$ cat src/rtl/decodificador_display.sv
// Display loopback checker: decodes three 7-segment buses back to a decimal value,
// debounces the pattern triple and verifies it follows the free-running count.
module decodificador_display #(
   parameter int unsigned STABLE_CYCLES = 3,
   parameter int unsigned MAX_VALUE     = 255,
   parameter int unsigned ERR_W         = 16
) (
   input  logic             reloj,
   input  logic             reset,
   input  logic [6:0]       seg_cen,
   input  logic [6:0]       seg_dec,
   input  logic [6:0]       seg_uni,
   output logic [9:0]       valor,
   output logic             valor_valido,
   output logic             patron_invalido,
   output logic             error_secuencia,
   output logic             sincronizado,
   output logic [ERR_W-1:0] cuenta_errores
);

   localparam int unsigned CW       = $clog2(STABLE_CYCLES + 1);
   localparam logic [CW-1:0] STAB_MAX = CW'(STABLE_CYCLES);
   localparam logic [CW-1:0] STAB_PRE = CW'(STABLE_CYCLES - 1);
   localparam logic [9:0]    MAX_V    = 10'(MAX_VALUE);

   typedef enum logic {IDLE, TRACK} estado_t;

   estado_t         estado;
   logic [20:0]     muestra;
   logic [CW-1:0]   stab_cnt;

   logic [20:0]     entrada;
   logic            nuevo, acepta, digitos_ok, fuera_seq;
   logic [4:0]      dc, dd, du;
   logic [9:0]      v, esperado;

   // Returns {valid, digit}; anything outside the ten glyphs (blank included) is invalid.
   function automatic logic [4:0] decodifica(input logic [6:0] s);
      case (s)
         7'h7E:   return {1'b1, 4'd0};
         7'h30:   return {1'b1, 4'd1};
         7'h6D:   return {1'b1, 4'd2};
         7'h79:   return {1'b1, 4'd3};
         7'h33:   return {1'b1, 4'd4};
         7'h5B:   return {1'b1, 4'd5};
         7'h5F:   return {1'b1, 4'd6};
         7'h70:   return {1'b1, 4'd7};
         7'h7F:   return {1'b1, 4'd8};
         7'h7B:   return {1'b1, 4'd9};
         default: return 5'd0;
      endcase
   endfunction

   always_comb begin
      entrada    = {seg_cen, seg_dec, seg_uni};
      // stab_cnt==0 only after reset, so a triple held across reset release starts a fresh run
      nuevo      = (entrada != muestra) || (stab_cnt == '0);
      acepta     = nuevo ? (STABLE_CYCLES == 1) : (stab_cnt == STAB_PRE);
      dc         = decodifica(seg_cen);
      dd         = decodifica(seg_dec);
      du         = decodifica(seg_uni);
      digitos_ok = dc[4] & dd[4] & du[4];
      v          = 10'(dc[3:0]) * 10'd100 + 10'(dd[3:0]) * 10'd10 + 10'(du[3:0]);
      esperado   = (valor == MAX_V) ? '0 : valor + 10'd1;
      fuera_seq  = (v != esperado) || (v > MAX_V);
   end

   always_ff @(posedge reloj) begin
      if (!reset) begin
         estado          <= IDLE;
         muestra         <= '0;
         stab_cnt        <= '0;
         valor           <= '0;
         valor_valido    <= 1'b0;
         patron_invalido <= 1'b0;
         error_secuencia <= 1'b0;
         sincronizado    <= 1'b0;
         cuenta_errores  <= '0;
      end else begin
         valor_valido    <= 1'b0;
         patron_invalido <= 1'b0;
         error_secuencia <= 1'b0;

         if (nuevo) begin
            muestra  <= entrada;
            stab_cnt <= CW'(1);
         end else if (stab_cnt != STAB_MAX) begin
            stab_cnt <= stab_cnt + CW'(1);
         end

         if (acepta) begin
            if (!digitos_ok) begin
               patron_invalido <= 1'b1;
               estado          <= IDLE;
               sincronizado    <= 1'b0;
               if (cuenta_errores != '1)
                  cuenta_errores <= cuenta_errores + ERR_W'(1);
            end else begin
               valor        <= v;
               valor_valido <= 1'b1;
               estado       <= TRACK;
               sincronizado <= 1'b1;
               if (estado == TRACK && fuera_seq) begin
                  error_secuencia <= 1'b1;
                  if (cuenta_errores != '1)
                     cuenta_errores <= cuenta_errores + ERR_W'(1);
               end
            end
         end
      end
   end

endmodule

$ cat config.mk
export PLATFORM = ihp-sg13g2
export DESIGN_NAME = decodificador_display
export DESIGN_NICKNAME = d
export VERILOG_FILES = /design/src/rtl/decodificador_display.sv
export SDC_FILE = /design/constraint.sdc
export NUM_CORES = 1
export LEC_CHECK = 0
export BUFFER_PORTS_ARGS = -buffer_cell sg13g2_buf_1
export CORE_MARGIN = 24
export CORE_UTILIZATION = 34
export DETAILED_ROUTE_END_ITERATION = 10
export PLACE_DENSITY = 0.59
export SLEW_MARGIN = 30
export SYNTH_ARGS = -nofsm -noshare
export SYNTH_HDL_FRONTEND = slang
export SYNTH_SLANG_ARGS = --single-unit
$ cat constraint.sdc
create_clock -name reloj -period 6.8 [get_ports reloj]
set_input_delay 0.34 -clock reloj [delete_from_list [all_inputs] [get_ports reloj]]
set_output_delay 0.34 -clock reloj [all_outputs]
set_load 0.03 [all_outputs]
==> results_dict.tcl, run 1 <==
set metrics [dict create \
    final-hold-violation-count 0 \
    start_util 0.352 \
    worstPathRequired_ns 6.86 \
    reg2reg_slack_ns 3.96 \
    power_leakage_nw 935 \
    p_per_area_nw_per_um2 75.7 \
    setup_total_negative_slack_ns 0 \
    cts_root_buffer "sg13g2_buf_8" \
    synth-seq-cells 53 \
    drtIter0Drc 305 \
    rsz_0062_raised_after_global_routing "no" \
    cts-htree-levels 3 \
    critical_path.max_fanout 8 \
    gr-total-overflow 0 \
    finalNetCount 713 \
    reg2regPathDepth 16 \
    cts.path.max_buffers 2 \
    detail_route.first_pass.iterations 4 \
    synthFlopType "sg13g2_dfrbpq_1" \
    max_slew_margin 0.839 \
    count_of_input_and_output_buffers 52 \
    flow.area_growth_from_synthesis_pct 7.48 \
    tritoncts "done" \
    first_pass_grt_wire_length_um 26600 \
    status "complete, no violations" \
    floorplan.rows 40 \
    hp-class "reg2reg" \
    number_of_antenna_cells_inserted 0 \
    r2r-end "cuenta_errores[2]$_SDFFE_PN0P_" \
    worst_pin_slew_ns 0.403 \
    max_clock_freq_ghz 0.294 \
    worstHoldEndpoint "cuenta_errores[15]$_SDFFE_PN0P_" \
    global_route.usage.total 0.0550 \
    finalMaxSlewViolations 0 \
    post_synth_instance_area_sq_um 8270 \
    via_count 4178 \
    layoutNonFillerInstCount 691 \
    maxCapViolations 0 \
    drc_markers 0 \
    synth.distinct_cells 37 \
    ctsHoldBuffers 0 \
    post-route-period-util 0.500 \
    hp-start "cuenta_errores[15]$_SDFFE_PN0P_" \
    placed_area_sq_um 8660 \
    mostFrequentLayoutCells "sg13g2_buf_1, sg13g2_dfrbpq_1, sg13g2_tiehi" \
    synth-simple-area-share 0.341 \
    numPlacedInstances 679 \
    clock_pin_transition_on_the_worst_setup_and_hold_timing_paths_ns 0.03 \
    synth_compound_gate_area_share 0.117 \
    grt_max_degree 9 \
    synth-seq-area-share 0.314 \
    yosysWarnings 1 \
    timing.rr.start "valor[0]$_SDFFE_PN0P_" \
    grt_pass1_vias 4001 \
    final_cell_area_sq_um 8890 \
    worst-endpoint-arrival_ns 3.46 \
    layout-drive-gt1-share 0.0304 \
    routed_via_density 6.05 \
    post-dp-hpwl_um 13700 \
    postCtsSetupBuffers 0 \
    synth_mux_area_frac 0.0529 \
    report.power.total_mw 0.673 \
    grt_antenna_before_repair 0 \
    worst_setup_path_class "in2reg" \
    floorplan.die_area_sq_um 41600 \
    final_ant_viol_nets 0 \
    cts-buffers-inserted 9 \
    routabilityCongestion 0.504 \
    fanout_violations 0 \
    synthXorXnorAreaFrac 0.0895 \
    worst_hold_path.num_cells 2 \
    final_common_cell "sg13g2_buf_1" \
    tapCellCount 0 \
    synth_cells 594 \
    clkSinkCount 53 \
    die-width_um 204 \
    final.min_clock_period_ns 3.40 \
    num-fill-cells 1567 \
    setup_viol 0 \
    routedWlPerCell_um 24.3 \
    total_wirelength_um 16800 \
    worstSetupStartpointType "primary input" \
    timing.hold.ws_ns 0.313 \
    syn-mean-instance-area_sq_um 13.9 \
    die_height_um 204 \
    power.ir.vdd_worst_mv 1.15 \
    timing.clock.skew_ns 0.00500 \
    ioPinCount 53 \
    dominant_combinational_cell_family_by_area_after_synthesis "simple AND/OR/NAND/NOR gates" \
    clock_latency_ns 0.18 \
    coreArea_sq_um 23500 \
    post_cts_resized 0 \
    timing.critical_path.to_type "flip-flop" \
]
## how the worst max path moves through the flow
stage                     from                         endpoint  slack (ns)  depth (start not counted)
floorplan           seg_cen[1]  cuenta_errores[12]$_SDFFE_PN0P_        4.14                         18
global placement    seg_cen[0]   cuenta_errores[3]$_SDFFE_PN0P_        3.33                         18
detailed placement  seg_cen[0]   cuenta_errores[2]$_SDFFE_PN0P_        3.24                         18
CTS                 seg_cen[0]   cuenta_errores[2]$_SDFFE_PN0P_        3.44                         18
global route        seg_cen[0]   cuenta_errores[1]$_SDFFE_PN0P_        3.07                         18
finish              seg_cen[0]   cuenta_errores[2]$_SDFFE_PN0P_        3.40                         18
## power breakdown
part / internal, mW / switching, mW / total (mW)
Combinational: 0.0230 / 0.0418 / 0.0649
Clock: 0.0987 / 0.0792 / 0.179
Sequential: 0.428 / 0.00169 / 0.429
Total: 0.549 / 0.123 / 0.673
## metal layers
metal   GRT usage  up-vias  wire length (um)
Metal2      0.142     1834              9100
Metal5          0        -                68
Metal3     0.0839      106              7030
Metal4          0        3               572
Metal1          -     2235                 -
## Yosys cell counts, drive strengths merged (9+ instances only)
cell type	instances	area share
a21oi	31	0.035
a22oi	9	0.012
and2	35	0.039
and3	14	0.021
buf	49	0.070
dfrbpq	53	0.31
inv	23	0.015
mux2	24	0.053
nand2	39	0.034
nand2b	19	0.021
nand3	22	0.024
nand3b	9	0.014
nand4	14	0.018
nor2	51	0.046
nor2b	9	0.0099
nor3	31	0.037
nor4	19	0.028
o21ai	40	0.044
or2	18	0.020
xnor2	25	0.044
xor2	26	0.046
## worst max-delay path, stage by stage
cell and delay, ns:
sg13g2_buf_1 0.16, sg13g2_nand3_1 0.31, sg13g2_nor4_2 0.20, sg13g2_a221oi_1 0.12, sg13g2_buf_1 0.18, sg13g2_and4_1 0.12, sg13g2_nor4_1 0.25, sg13g2_nand2_1 0.18
sg13g2_mux2_1 0.17, sg13g2_nand4_1 0.24, sg13g2_nand3b_1 0.17, sg13g2_mux2_1 0.14, sg13g2_a22oi_1 0.13, sg13g2_nor2_2 0.10, sg13g2_buf_1 0.14, sg13g2_buf_1 0.16
sg13g2_o21ai_1 0.15, sg13g2_mux2_1 0.19
## area by class of cell
class / instances / area, sq um / share of cell area
Timing Repair Buffer: 82 / 595 / 0.0669
Clock buffer: 9 / 212 / 0.0239
Inverter: 23 / 125 / 0.0141
Sequential cell: 53 / 2600 / 0.292
Multi-Input combinational cell: 468 / 4960 / 0.558
Clock inverter: 3 / 16.3 / 0.00184
Tie cell: 53 / 385 / 0.0433
## registers in the layout (all words and copies together) (netlist names)
name	flops
cuenta_errores	16
error_secuencia	1
patron_invalido	1
valor	10
stab_cnt	2
muestra	21
estado	1
valor_valido	1
## metrics by stage
stage                     setup slack (ns)   util
after floorplan                       4.14      -
after detailed placement              3.24  0.368
final                                 3.40  0.378
after global routing                  3.07  0.378
after global placement                3.33  0.368
after CTS                             3.44  0.378
## cell families after synthesis
logic type,count (synthesis)
AO/OA/AOI/OAI,96
XOR/XNOR,51
buffers and inverters,72
flip-flops,53
multiplexers,24
other,1
AND/OR/NAND/NOR,297
(Power assumes the default switching activity.)
==> run 2, diff against run 1 <==
- ABC_AREA: unset -> 1
- PLACE_DENSITY: 0.59 -> 0.61
- clock period: 6.8 -> 3 ns (I/O delays scaled with it)
==> run 2 against run 1 <==
Sequential power rose by 130%. Combinational power rose by 100%. Register-to-register slack got worse by 3.4 ns. Die area fell by 3.4%. First-iteration DRC count fell by 37%. Utilization rose by 0.31 points. Wire length fell by 13%. Clock power rose by 120%. Via count fell by 2.2%. Setup slack got worse by 2.8 ns. Flip-flop and latch count did not move. Highest routed layer is now Metal4.
==> results_dict.tcl, run 2 <==
set metrics [dict create \
    status "complete, no violations" \
    detail_route.first_pass.iterations 4 \
    worst_hold_path.num_cells 3 \
    worst_pin_slew_ns 0.292 \
    postCtsSetupBuffers 0 \
    max_slew_margin 0.883 \
    routedWlPerCell_um 18.8 \
    cts-buffers-inserted 9 \
    ctsHoldBuffers 0 \
    reg2regPathDepth 24 \
    cp_common_cell "sg13g2_nand2_1" \
    die_height_um 200 \
    ioPinCount 53 \
    yosysWarnings 1 \
    registers.top_by_ff_count "muestra" \
    cts.path.max_buffers 2 \
    flow.area_growth_from_synthesis_pct 8.19 \
    synth_largest_area_cell "sg13g2_dfrbpq_1" \
    maxCapViolations 0 \
    mostFrequentLayoutCells "sg13g2_nand2_1, sg13g2_inv_1, sg13g2_nor2_1" \
    hp-start "seg_uni[3]" \
    final.min_clock_period_ns 2.42 \
    timing.critical_path.slowest_stage_cell "sg13g2_dfrbpq_1" \
    drtIter0Drc 192 \
    post_synth_instance_area_sq_um 7910 \
    cts-htree-levels 3 \
    max_clock_freq_ghz 0.414 \
    routabilityCongestion 0.481 \
    floorplan.die_area_sq_um 40200 \
    final-hold-violation-count 0 \
    multi_input_comb_area_sq_um 4230 \
    syn-mean-instance-area_sq_um 11.8 \
    post-route-period-util 0.806 \
    reg2reg_slack_ns 0.58 \
    clock_pin_transition_on_the_worst_setup_and_hold_timing_paths_ns 0.03 \
    report.power.total_mw 1.50 \
    timing.rr.start "valor[1]$_SDFFE_PN0P_" \
    worstPathRequired_ns 3.05 \
    synth-seq-cells 53 \
    cts_root_buffer "sg13g2_buf_8" \
    synthFlopType "sg13g2_dfrbpq_1" \
    post-dp-hpwl_um 12500 \
    grt_pass1_vias 4112 \
    number_of_antenna_cells_inserted 0 \
    hp-class "in2reg" \
    power_leakage_nw 881 \
    routed_via_density 5.27 \
    largest_register_ff_count 21 \
    grt_antenna_before_repair 0 \
    register_area_sq_um 2600 \
    gr-total-overflow 0 \
    synth.distinct_cells 35 \
    fanout_violations 0 \
    worst-endpoint-arrival_ns 2.47 \
    cpPeakStageDelay_ns 0.22 \
    start_util 0.352 \
    floorplan.rows 39 \
    timing.clock.skew_ns 0.00349 \
    critical_path.cell_chain "nand2_1, nor2b_1, nand2_1, nor2b_1, nand2_1, nor2b_1, nand4_1, a21oi_1, nand2_1, nor2_1, nand2_1, nor2_1, nand3_1, nor2_1, nor2b_1, nand3_1, nor2_1, nand2_2, nand2_2, nand2_2, buf_1, nand2_1, nand2_1, a21oi_1" \
    yosysMostFrequentCell "sg13g2_nand2_1" \
    post_cts_resized 0 \
    power.ir.vdd_worst_mv 2.34 \
    netlist_top_cells_count "sg13g2_nand2_1, sg13g2_inv_1, sg13g2_nor2_1, sg13g2_dfrbpq_1, sg13g2_nand3_1" \
    finalNetCount 797 \
    synth_top_cells_by_area "sg13g2_dfrbpq_1, sg13g2_nand2_1, sg13g2_nor2_1" \
    r2r-end "cuenta_errores[6]$_SDFFE_PN0P_" \
    worstSetupStartpointType "flip-flop" \
    via_count 4086 \
    layout-drive-gt1-share 0.0826 \
    global_route.usage.total 0.0508 \
    tritoncts "done" \
    die-width_um 200 \
    finalMaxSlewViolations 0 \
    count_of_input_and_output_buffers 52 \
    drc_markers 0 \
    grt_max_degree 9 \
    synth-seq-area-share 0.328 \
    final_ant_viol_nets 0 \
    timing.critical_path.to_type "flip-flop" \
    clock_latency_ns 0.18 \
    p_per_area_nw_per_um2 176 \
    total_wirelength_um 14600 \
    coreArea_sq_um 22400 \
    critical_path.max_fanout 8 \
    worstHoldEndpoint "muestra[3]$_SDFFE_PN0P_" \
    rsz_0062_raised_after_global_routing "no" \
    reg_top3 "muestra x21, cuenta_errores x16, valor x10" \
    synth_cells 670 \
    setup_viol 0 \
    setup_total_negative_slack_ns 0 \
    first_pass_grt_wire_length_um 23600 \
    clkSinkCount 53 \
    synth_top_area_frac 0.328 \
    num-fill-cells 1530 \
    worst_setup_path_class "reg2reg" \
    tapCellCount 0 \
    final_common_cell "sg13g2_nand2_1" \
]
==> run 2: critical path: cells and delay by family (launching register included) <==
family          cells  cell delay, ns
simple gates       21            1.71
buf+inv             1            0.17
flops               1            0.22
compound gates      2            0.19
==> run 2: metal layers <==
layer   vias up  global-route usage  wire (um)
Metal1     2266                   -          -
Metal2     1758               0.121       7470
Metal3       62              0.0860       6730
Metal4        0                   0        369
Metal5        -                   0          0
==> run 2: cells by family after synthesis <==
logic type | count (synthesis) | synth area share
flip-flops | 53 | 0.328
XOR/XNOR | 24 | 0.0441
AO/OA/AOI/OAI | 51 | 0.0642
AND/OR/NAND/NOR | 401 | 0.427
other | 1 | 0.000918
buffers and inverters | 140 | 0.136
==> run 2: cell type report <==
class / instances / share of cell area
multi-input cells: 476 / 0.494
inverters: 121 / 0.0793
tie cells: 53 / 0.0450
clock buffers: 9 / 0.0248
repair buffers: 60 / 0.0509
flip-flops and latches: 53 / 0.304
clock inverters: 3 / 0.00191
==> run 2: stage by stage <==
step           instances  hold slack, ns  area (sq um)  setup slack, ns  utilization
3_5_place_dp         763           0.298          8320            0.427        0.371
4_1_cts              775           0.156          8550            0.573        0.381
2_1_floorplan        722           0.229          8280            0.853            -
3_3_place_gp         763           0.295          8320            0.465        0.371
5_1_grt              775           0.159          8550            0.235        0.381
6_report             775           0.168          8550            0.583        0.381
==> run 2: where the power goes <==
| group | internal (mW) | switching, mW | total, mW |
|---|---|---|---|
| sequential | 0.970 | 0.00567 | 0.975 |
| combinational | 0.0432 | 0.0876 | 0.131 |
| clock | 0.224 | 0.171 | 0.395 |
| total | 1.24 | 0.264 | 1.50 |
==> run 2: how the worst max path moves through the flow <==
stage,from,to,cells after the start
floorplan,valor[1]$_SDFFE_PN0P_,cuenta_errores[10]$_SDFFE_PN0P_,25
global placement,seg_uni[6],cuenta_errores[1]$_SDFFE_PN0P_,24
detailed placement,seg_uni[6],cuenta_errores[1]$_SDFFE_PN0P_,24
CTS,valor[1]$_SDFFE_PN0P_,cuenta_errores[6]$_SDFFE_PN0P_,24
global route,valor[1]$_SDFFE_PN0P_,cuenta_errores[6]$_SDFFE_PN0P_,24
finish,valor[1]$_SDFFE_PN0P_,cuenta_errores[6]$_SDFFE_PN0P_,24
==> run 3, diff against run 2 <==
- PLACE_DENSITY: 0.61 -> 0.59
- clock period: 3 -> 2.5 ns (I/O delays scaled with it)
==> run 3 against run 2 <==
Clock power increased by 21%. Highest routed layer unchanged. Cell area increased by 2.2%. Worst hold slack worse by 0.033 ns. Sequential power rose by 20%. Final cell count grew 2.6%. Non-clock buffer count increased by 20. Setup slack worse by 0.34 ns. Register-to-register slack lost 0.28 ns. Die area unchanged.
==> results_dict.tcl, run 3 (synthesis results as in run 2) <==
set metrics [dict create \
    status "complete, no violations" \
    layout-drive-gt1-share 0.0943 \
    wl_metal4_um 430 \
    maxCapViolations 0 \
    die-width_um 200 \
    coreArea_sq_um 22400 \
    wl_metal3_um 6980 \
    cts-htree-levels 3 \
    flow.area_growth_from_synthesis_pct 10.6 \
    rsz_0062_raised_after_global_routing "no" \
    drc_markers 0 \
    count_of_input_and_output_buffers 52 \
    routed_via_density 5.12 \
    total_wirelength_um 15000 \
    finalNetCount 817 \
    routedWlPerCell_um 18.9 \
    setup_viol 0 \
    floorplan.die_area_sq_um 40200 \
    final-hold-violation-count 0 \
    power.ir.vdd_worst_mv 3.29 \
    cts.path.max_buffers 2 \
    registers.top_by_ff_count "muestra" \
    worst-endpoint-arrival_ns 2.31 \
    wl_metal2_um 7640 \
    postCtsSetupBuffers 0 \
    clkSinkCount 53 \
    final_common_cell "sg13g2_nand2_1" \
    timing.critical_path.to_type "flip-flop" \
    detail_route.first_pass.iterations 4 \
    die_height_um 200 \
    reg_top3 "muestra x21, cuenta_errores x16, valor x10" \
    number_of_antenna_cells_inserted 0 \
    grt_pass1_vias 4126 \
    grt_max_degree 9 \
    max_slew_margin 0.874 \
    ioPinCount 53 \
    fanout_violations 0 \
    top_layer "Metal4" \
    floorplan.rows 39 \
    worstSetupStartpointType "primary input" \
    tapCellCount 0 \
    critical_path.max_fanout 8 \
    tritoncts "done" \
    post_cts_resized 0 \
    worstPathRequired_ns 2.56 \
    gr-total-overflow 0 \
    timing.clock.skew_ns 0.00494 \
    hp-class "in2reg" \
    routabilityCongestion 0.481 \
    via_count 4072 \
    setup_total_negative_slack_ns 0 \
    max_clock_freq_ghz 0.444 \
    finalMaxSlewViolations 0 \
    ctsHoldBuffers 0 \
    clock_pin_transition_on_the_worst_setup_and_hold_timing_paths_ns 0.03 \
    grt_antenna_before_repair 0 \
    first_pass_grt_wire_length_um 23700 \
    final.min_clock_period_ns 2.25 \
    p_per_area_nw_per_um2 207 \
    global_route.usage.total 0.0512 \
    largest_register_ff_count 21 \
    timing.hold.ws_ns 0.135 \
    worst_pin_slew_ns 0.315 \
    cts_root_buffer "sg13g2_buf_8" \
    mostFrequentLayoutCells "sg13g2_nand2_1, sg13g2_inv_1, sg13g2_nor2_1" \
    drtIter0Drc 204 \
    final_ant_viol_nets 0 \
    clock_latency_ns 0.18 \
    post-route-period-util 0.901 \
    start_util 0.352 \
    post-dp-hpwl_um 12900 \
    cts-buffers-inserted 9 \
    worst_setup_path_class "in2reg" \
    power_leakage_nw 864 \
]
-- run 3: cell count changes in the layout (fill, tap and decap cells not counted), sizes merged --
cell,before,now
buf,69,89
-- run 3: report_power, final --
part / internal, mW / switching (mW) / total (mW)
combinational: 0.0555 / 0.107 / 0.162
sequential: 1.16 / 0.00677 / 1.17
clock: 0.268 / 0.208 / 0.477
total: 1.49 / 0.321 / 1.81
-- run 3: area by class of cell --
class                   instances  area [sq um]
tie cells                      53           385
inverters                     121           679
clock inverters                 3          16.3
clock buffers                   9           212
repair buffers                 80           602
flip-flops and latches         53          2600
multi-input cells             476          4250
fillers                      1549         13700
-- run 3: per-layer routing --
layer   vias to the layer above  GRT usage
Metal5                        -          0
Metal4                        0          0
Metal3                       50     0.0871
Metal2                     1718      0.121
Metal1                     2304          -
-- run 3: through the flow --
step	std cells	power, mW	area (sq um)	util	setup WS, ns
after floorplan	722	1.31	8280	-	0.353
after global placement	783	1.34	8490	0.378	0.0185
after detailed placement	783	1.34	8490	0.378	0.0406
after CTS	795	1.83	8720	0.389	0.157
after global routing	795	1.89	8740	0.390	0.000877
final	795	1.81	8740	0.390	0.248
-- run 3: worst max-delay path, stage by stage --
cell and delay [ns]:
sg13g2_buf_1 0.14, sg13g2_nand2_2 0.07, sg13g2_nor2_1 0.12, sg13g2_inv_1 0.07, sg13g2_nor2_2 0.07, sg13g2_nor2_2 0.05, sg13g2_nor2b_2 0.10, sg13g2_nand2_1 0.04
sg13g2_nand2_1 0.08, sg13g2_o21ai_1 0.20, sg13g2_xnor2_1 0.15, sg13g2_nand2_2 0.09, sg13g2_nand2_2 0.04, sg13g2_nand2_2 0.09, sg13g2_nand2_2 0.05, sg13g2_nand2_2 0.09
sg13g2_nand2_2 0.06, sg13g2_nand2_2 0.07, sg13g2_nand3_1 0.05, sg13g2_nand2_1 0.06, sg13g2_nand2_2 0.04, sg13g2_nand2_2 0.05, sg13g2_nand2_2 0.06, sg13g2_buf_4 0.13
sg13g2_nand2_1 0.07, sg13g2_nand2b_1 0.05, sg13g2_nor2b_2 0.09
-- run 3: final timing paths --
path | to | depth (start not counted) | slack [ns] | start
setup / recovery | cuenta_errores[1]$_SDFFE_PN0P_ | 27 | 0.25 | seg_dec[4]
hold / removal | muestra[19]$_SDFFE_PN0P_ | 3 | 0.14 | seg_cen[5]
setup reg to reg | cuenta_errores[1]$_SDFFE_PN0P_ | 30 | 0.30 | cuenta_errores[1]$_SDFFE_PN0P_
hold reg to reg | cuenta_errores[11]$_SDFFE_PN0P_ | 2 | 0.30 | cuenta_errores[11]$_SDFFE_PN0P_
